--- src/rtl/crc_frame_engine.sv ---
// Frame-aware parametrised CRC engine: SOF/EOF framing, beat counter,
// residue check, protocol-error pulse, valid/ready on both sides.
// Ports: ck, rst_n, clr | in_valid/in_ready/in_data/in_sof/in_eof |
//        out_valid/out_ready/out_crc/out_ok/out_len | err
module crc_frame_engine #(
   parameter int unsigned          CRC_W     = 5,
   parameter int unsigned          DATA_W    = 8,
   parameter logic [CRC_W-1:0]     POLY      = 5'h05,
   parameter logic [CRC_W-1:0]     INIT      = '1,
   parameter logic [CRC_W-1:0]     XOROUT    = '0,
   parameter logic [CRC_W-1:0]     RESIDUE   = '0,
   parameter bit                   LSB_FIRST = 1'b0,
   parameter int unsigned          LEN_W     = 16
) (
   input  logic              ck,
   input  logic              rst_n,
   input  logic              clr,
   input  logic              in_valid,
   output logic              in_ready,
   input  logic [DATA_W-1:0] in_data,
   input  logic              in_sof,
   input  logic              in_eof,
   output logic              out_valid,
   input  logic              out_ready,
   output logic [CRC_W-1:0]  out_crc,
   output logic              out_ok,
   output logic [LEN_W-1:0]  out_len,
   output logic              err
);

   typedef enum logic [1:0] {
      ST_IDLE = 2'd0,
      ST_RUN  = 2'd1,
      ST_HOLD = 2'd2
   } state_t;

   state_t           r_state;
   state_t           w_next;
   logic [CRC_W-1:0] r_crc;
   logic [CRC_W-1:0] w_crc_nxt;
   logic [CRC_W-1:0] w_beat_in;
   logic [CRC_W-1:0] w_beat_out;
   logic [LEN_W-1:0] r_len;
   logic [LEN_W-1:0] w_len_nxt;
   logic             r_err;
   logic             w_err_nxt;
   logic             w_accept;

   // DATA_W chained serial LFSR steps, unrolled into one combinational beat
   function automatic logic [CRC_W-1:0] f_beat(
      input logic [CRC_W-1:0]  c_in,
      input logic [DATA_W-1:0] d
   );
      logic [CRC_W-1:0] c;
      logic             b;
      logic             fb;
      c = c_in;
      for (int i = 0; i < int'(DATA_W); i++) begin
         b  = LSB_FIRST ? d[i] : d[int'(DATA_W)-1-i];
         fb = c[CRC_W-1] ^ b;
         c  = c << 1;
         if (fb) c = c ^ POLY;
      end
      return c;
   endfunction

   // clr blocks consumption even while in_ready is high
   assign w_accept   = in_valid & in_ready & ~clr;
   // SOF always restarts from INIT, whether in IDLE or mid-frame
   assign w_beat_in  = in_sof ? INIT : r_crc;
   assign w_beat_out = f_beat(w_beat_in, in_data);

   always_ff @(posedge ck or negedge rst_n) begin
      if (!rst_n) r_state <= ST_IDLE;
      else        r_state <= w_next;
   end

   always_comb begin
      w_next = r_state;
      if (clr) begin
         w_next = ST_IDLE;
      end else begin
         case (r_state)
            ST_IDLE: begin
               if (w_accept && in_sof)
                  w_next = in_eof ? ST_HOLD : ST_RUN;
            end
            ST_RUN: begin
               if (w_accept)
                  w_next = in_eof ? ST_HOLD : ST_RUN;
            end
            ST_HOLD: begin
               if (out_ready) w_next = ST_IDLE;
            end
            default: w_next = ST_IDLE;
         endcase
      end
   end

   always_comb begin
      in_ready  = (r_state != ST_HOLD);
      out_valid = (r_state == ST_HOLD);
      out_crc   = out_valid ? (r_crc ^ XOROUT) : '0;
      out_ok    = out_valid && (r_crc == RESIDUE);
      out_len   = out_valid ? r_len : '0;
      err       = r_err;
   end

   always_comb begin
      w_crc_nxt = r_crc;
      w_len_nxt = r_len;
      w_err_nxt = 1'b0;
      if (clr) begin
         w_crc_nxt = INIT;
         w_len_nxt = '0;
      end else if (w_accept) begin
         if (in_sof) begin
            w_crc_nxt = w_beat_out;
            w_len_nxt = LEN_W'(1);
            w_err_nxt = (r_state == ST_RUN);
         end else if (r_state == ST_RUN) begin
            w_crc_nxt = w_beat_out;
            if (r_len != '1) w_len_nxt = r_len + LEN_W'(1);
         end else begin
            // data beat with no open frame
            w_err_nxt = 1'b1;
         end
      end
   end

   always_ff @(posedge ck or negedge rst_n) begin
      if (!rst_n) begin
         r_crc <= INIT;
         r_len <= '0;
         r_err <= 1'b0;
      end else begin
         r_crc <= w_crc_nxt;
         r_len <= w_len_nxt;
         r_err <= w_err_nxt;
      end
   end

endmodule

--- config.mk ---
export PLATFORM = ihp-sg13g2
export DESIGN_NAME = crc_frame_engine
export DESIGN_NICKNAME = d
export VERILOG_FILES = /design/src/rtl/crc_frame_engine.sv
export SDC_FILE = /design/constraint.sdc
export NUM_CORES = 1
export LEC_CHECK = 0
export BUFFER_PORTS_ARGS = -buffer_cell sg13g2_buf_4
export CAP_MARGIN = 20
export CORE_MARGIN = 20
export CORE_UTILIZATION = 55
export DETAILED_ROUTE_END_ITERATION = 16
export HOLD_SLACK_MARGIN = 0.03
export PLACE_DENSITY_LB_ADDON = 0.08
export SLEW_MARGIN = 20
export SYNTH_ARGS = -nofsm -noshare
export SYNTH_HDL_FRONTEND = slang
export SYNTH_SLANG_ARGS = --single-unit
export TNS_END_PERCENT = 1
--- constraint.sdc ---
create_clock -name ck -period 1.5 [get_ports ck]
set_input_delay 0.3 -clock ck [delete_from_list [all_inputs] [get_ports ck]]
set_output_delay 0.3 -clock ck [all_outputs]
set_load 0.01 [all_outputs]
==> results.txt, run 1 <==
status = complete, no violations
Mapped Nets = 238
required time of the worst setup path = 1.20 ns
clock network latency to the later pin of the worst-skew pair = 0.20 ns
final clock period utilization by the worst path = 90.87%
post-DP HPWL = 5003 µm
largest net degree at the start of global routing = 9
antenna cell count = 0
Static Leak = 116.1 nW
Layout Skew = 0.004316 ns
leftover overflow at the end of global routing = 0
clock slew at reported path FFs = 0.04 ns
clock tree from TritonCTS = built
portion of synthesized cell area occupied by the leading cell type = 36.90%
Pre-Repair DR Iteration Count = 4
maximum clock rate = 733.7 MHz
number of standard-cell rows in the floorplan = 19
Synth Instances = 223
initial DRC count = 83
clock tree buffer depth = 2
placeable core region = 0.005447 mm²
minimum setup slack in the final design = 0.1370 ns
post-route worst hold slack = 0.2507 ns
routed wire length = 6212 µm
worst ir drop on vdd = 0.004218 V
Syn Area/Cell = 14.29 µm²
number of flip-flops and latches in the synthesized netlist = 24
Core Util, Final = 71.22%
floorplan die area = 0.01348 mm²
pins over their fanout limit = 0
Num Clock Sinks = 24
number of maximum-capacitance violations = 0
average wire per standard cell = 22.51 µm
number of distinct library cell variants in the gate-level netlist after synthesis = 32
aggregate negative setup slack = 0 ns
H-Tree Level Count = 2
category of the worst setup path capture point = primary output
Setup CP Type = reg2out
worst min path class = in2reg
count of nets after finishing = 293
# Post-CTS Setup Buffers = 0
total via count in the routed design = 1683
most common library cells after synthesis = 26 x nor2_1, 24 x dfrbpq_1, 17 x and2_1
cell area after technology mapping = 0.003186 mm²
vias in the first global route = 1724
relative max-transition margin = 88.59%
post-synthesis cell type with the largest combined area = dfrbpq_1
I/O pin total = 40
Starting Density = 58.49%
number of buffers created by CTS = 5
overall die width = 116.1 µm
Clock Root Buffer = buf_4
count leader, synth = nor2_1
cell area power density = 366.8 mW/mm²
setup repair after global routing missed its margin = false
CTS Hold Buffers Added = 0
number of remaining DRC errors = 0
WP data arrival = 1.06 ns
most area-consuming cells after synthesis = dfrbpq_1 37%, nor2_1 5.9%, xnor2_1 5.5%
Layout Area Growth over Synthesis = 21.75%
Yosys warnings = 1
Tapcell Cnt = 0
hold violation total from the final report = 0
largest driver fanout on the critical path = 7
number of instances in the placed design = 271
Die Height = 116.1 µm
input/output buffers = 39
max-slew violation count = 0
final number of setup-violating endpoints = 0
fraction of layout cells with a size suffix above 1 = 20.29%
wire length of the first global-routing pass = 10270 µm
share of the yosys chip area belonging to registers = 36.90%
crit path time final = 1.363 ns
post-CTS sizing = 0
per-cell via count in the routed design = 6.098
GRT Overall Usage = 6.631%
primary flip-flop cell chosen by synthesis mapping = dfrbpq_1
routability congestion estimate from global placement = 0.5188
antenna violations before repair = 0
Worst Max-Slew Pin Slew = 0.2860 ns
Worst Setup Slack post-DPL = 0.2082 ns
type of origin of the critical path = flop
final standard cell count with taps included and fillers excluded = 276
Routed Antenna Nets = 0
stage by stage:
stage / area [µm²] / total power [mW]
6_report: 3879 / 1.423
5_1_grt: 3879 / 1.480
4_1_cts: 3870 / 1.427
3_5_place_dp: 3798 / 1.172
3_3_place_gp: 3798 / 1.169
2_1_floorplan: 3186 / 1.087
critical path: stages, from the launching register on:
cell      delay [ns]
dfrbpq_1        0.21
nand2b_2        0.16
buf_2           0.16
buf_1           0.14
nor2_1          0.09
buf_4           0.11
path summary, 6_finish.rpt:
path | startpoint | end | cells past startpoint | slack, ns
min in group asynchronous | rst_n | r_len[14] | 1 | 0.31
max in group asynchronous | rst_n | r_crc[1] | 2 | 0.88
max | r_state[0] | out_len[1] | 5 | 0.14
min | clr | r_state[1] | 2 | 0.25
max reg2reg | r_len[0] | r_len[15] | 5 | 0.20
min reg2reg | r_len[9] | r_len[9] | 2 | 0.34
power by group:
group	total, mW	internal [mW]	switching (mW)
Combinational	0.218	0.105	0.114
Clock	0.261	0.123	0.138
Sequential	0.944	0.916	0.0283
placed cells by master, fill, tap and decap left out, types with 12 or more instances in the layout:
cell type	instances
and2_1	17
a21oi_1	16
buf_1	14
nand3_1	12
dfrbpq_1	24
inv_1	12
nor2_1	26
buf_4	44
nand2_1	12
o21ai_1	12
xnor2_1	12
logic make-up after synthesis:
logic type / Yosys count / share of synthesized area, %
xor+xnor: 17 / 7.745
compound gates: 48 / 15.88
mux: 3 / 1.709
buf+inv: 20 / 4.556
simple gates: 111 / 33.20
flops: 24 / 36.90
final cells by class:
| cell class | count | area, µm² |
|---|---|---|
| Multi-Input combinational cell | 179 | 1871 |
| Fill cell | 291 | 1568 |
| Sequential cell | 24 | 1176 |
| Timing Repair Buffer | 56 | 694.9 |
| Inverter | 12 | 65.32 |
| Clock buffer | 5 | 72.58 |
routing by layer:
metal	routed length, µm	share of wire [%]	vias up	track usage [%]
Metal4	137	2.2	0	0.07005
Metal5	0	0	-	0
Metal3	2848	46	25	11.02
Metal1	-	-	909	-
Metal2	3225	52	749	16.04
registers in the layout, summed over array words and instances, names as in the netlist:
signal,flops
r_len,16
r_crc,5
r_state,2
err,1
(Power assumes the default switching activity.)
==> inputs of run 2 (changes only) <==
Settings changed: ABC_AREA set to 1.
==> run 2 against run 1 <==
Net effect: combinational power increased by 53%; critical endpoint is now r_len[13]; total power increased by 7.1%; global-route usage increased by 0.75 points; largest power group unchanged; critical path type is now reg2reg; the run now ends with negative setup slack unresolved; sequential power decreased by 1%; clock-buffer cell count unchanged.
==> results.txt, run 2 <==
status = complete, but fails checks
failing checks = negative setup slack
number of standard-cell rows in the floorplan = 18
count leader, synth = nor2_1
max-slew violation count = 0
clock slew at reported path FFs = 0.05 ns
antenna violations before repair = 0
largest driver fanout on the critical path = 7
R2R Setup Slk = -0.1 ns
Routed Metal2 length = 3645 µm
Syn Area/Cell = 12.86 µm²
routed wl Metal4 = 275 µm
worst setup path end = r_len[13]
Starting Density = 59.58%
summed area of non-filler cells in the final layout = 0.003983 mm²
H-Tree Level Count = 2
crit path time final = 1.597 ns
total via count in the routed design = 1736
destination of the worst register-to-register timing path = r_len[13]
final clock period utilization by the worst path = 106.5%
CTS Hold Buffers Added = 0
worst min path class = in2async
overall die width = 113.3 µm
number of instances in the placed design = 288
number of remaining DRC errors = 0
number of maximum-capacitance violations = 0
FILL cells = 254
Layout Skew = 0.004897 ns
cell area after technology mapping = 0.002957 mm²
count of nets after finishing = 329
relative max-transition margin = 90.24%
cell area power density = 382.8 mW/mm²
largest net degree at the start of global routing = 9
Worst Max-Slew Pin Slew = 0.2448 ns
worst ir drop on vdd = 0.005940 V
routability congestion estimate from global placement = 0.5168
first element of the critical path = r_len[2]
Core Util, Final = 80.23%
initial DRC count = 101
Die Height = 113.3 µm
post-synthesis cell type with the largest combined area = dfrbpq_1
type of origin of the critical path = flop
primary flip-flop cell chosen by synthesis mapping = dfrbpq_1
clock tree buffer depth = 2
setup repair after global routing missed its margin = true
Mapped Nets = 245
placeable core region = 0.004964 mm²
WP data arrival = 1.67 ns
average wire per standard cell = 21.33 µm
leading cell type in the layout, fill and taps excluded = buf_4
number of flip-flops and latches in the synthesized netlist = 24
maximum clock rate = 626.1 MHz
clock network latency to the later pin of the worst-skew pair = 0.19 ns
vias in the first global route = 1723
Setup CP Type = reg2reg
routed wire length = 6656 µm
final standard cell count with taps included and fillers excluded = 312
pins over their fanout limit = 0
wire length on Metal3 = 2735 µm
placed inst area = 0.003674 mm²
fraction of layout cells with a size suffix above 1 = 25.96%
Clock Root Buffer = buf_4
antenna cell count = 0
I/O pin total = 40
leftover overflow at the end of global routing = 0
GRT Overall Usage = 7.386%
commonest cells after routing, fill and taps aside = 45 x buf_4, 43 x nor2_1, 33 x buf_1
aggregate negative setup slack = -1.081 ns
clock tree from TritonCTS = built
portion of synthesized cell area occupied by the leading cell type = 39.76%
largest registers = r_len: 16 flops, r_crc: 5 flops, r_state: 2 flops
Num Clock Sinks = 24
hold violation total from the final report = 0
final number of setup-violating endpoints = 16
most area-consuming cells after synthesis = dfrbpq_1 40%, nor2_1 11%, nand2_1 7.9%
Storage cell area = 0.001179 mm²
post-DP HPWL = 4867 µm
Synth Instances = 230
required time of the worst setup path = 1.57 ns
total power of the final layout = 1.524 mW
Layout Area Growth over Synthesis = 34.66%
minimum setup slack in the final design = -0.09713 ns
per-cell via count in the routed design = 5.564
category of the worst setup path capture point = flop
share of the yosys chip area belonging to registers = 39.76%
floorplan die area = 0.01284 mm²
number of distinct library cell variants in the gate-level netlist after synthesis = 23
number of buffers created by CTS = 5
footprint of the multi-input gates = 0.001568 mm²
Pre-Repair DR Iteration Count = 4
Routed Antenna Nets = 0
Tapcell Cnt = 0
Static Leak = 80.61 nW
cells on worst reg2reg path = 12
number of flip-flops in the largest register = 16
input/output buffers = 39
wire length of the first global-routing pass = 10490 µm
register with the most flip-flops = r_len
Yosys warnings = 1
most common library cells after synthesis = 45 x nor2_1, 32 x nand2_1, 28 x inv_1
launch point of the worst reg-to-reg path = r_len[2]
run 2: cell count changes after synthesis, sizes merged, moves of 11 or more:
| cell | previous run | this run |
|---|---|---|
| and2 | 17 | 1 |
| a21o | 11 | 0 |
| nor2 | 26 | 45 |
| a21oi | 17 | 4 |
| nand2 | 13 | 44 |
| nor3 | 6 | 17 |
| nand3 | 12 | 23 |
| inv | 12 | 28 |
run 2: worst max-delay path: stages (launching register included):
cell      delay [ns]
dfrbpq_2        0.22
inv_4           0.03
nor3_2          0.11
nand4_1         0.18
nor3_2          0.13
nand4_1         0.11
buf_2           0.11
nor3_2          0.09
nand3_1         0.17
buf_4           0.13
buf_8           0.08
nand3_1         0.05
nand2_1         0.06
run 2: how the worst min path moves through the flow:
| stage | end | slack (ns) | depth (start not counted) |
|---|---|---|---|
| finish | r_len[2] | 0.28 | 1 |
| detailed placement | r_len[2] | 0.30 | 2 |
| global route | r_len[2] | 0.27 | 1 |
| global placement | r_len[7] | 0.29 | 2 |
| floorplan | r_len[2] | 0.28 | 2 |
| CTS | r_len[2] | 0.28 | 1 |
run 2: through the flow:
| step | hold WS, ns | setup slack [ns] |
|---|---|---|
| after floorplan | 0.2767 | 0.03297 |
| after global routing | 0.2690 | -0.2260 |
| final | 0.2841 | -0.09713 |
| after CTS | 0.2822 | -0.07633 |
| after global placement | 0.2931 | 0.07186 |
| after detailed placement | 0.2962 | -0.06609 |
run 2: what timing repair did:
action / CTS / global route
pin swaps: 18 / 9
setup endpoints to repair: 15 / 35
resized for setup: 5 / 15
setup buffers: 17 / 3
hold endpoints to repair: 0 / 0
run 2: area by class of cell:
class | count | area share (%)
clock buffers | 5 | 1.822
flip-flops and latches | 24 | 29.61
inverters | 28 | 4.055
multi-input cells | 170 | 39.36
repair buffers | 85 | 25.15
run 2: cells by family (layout without fill, tap and decap cells):
| family | after synthesis | in the layout | share of synthesized area (%) |
|---|---|---|---|
| simple gates | 141 | 141 | 40.37 |
| buf+inv | 36 | 118 | 7.976 |
| flops | 24 | 24 | 39.76 |
| xor+xnor | 16 | 16 | 7.853 |
| compound gates | 13 | 13 | 4.048 |
run 2: routing by layer:
layer | vias up | global-route usage [%] | part of all wire (%)
Metal2 | 776 | 19.83 | 55
Metal4 | 0 | 0.1146 | 4.1
Metal1 | 911 | - | -
Metal3 | 49 | 10.79 | 41
Metal5 | - | 0 | 0
run 2: report_power, final:
group	total (mW)	internal, mW	switching, mW
Sequential	0.934	0.917	0.0171
Combinational	0.333	0.159	0.174
Clock	0.257	0.123	0.134
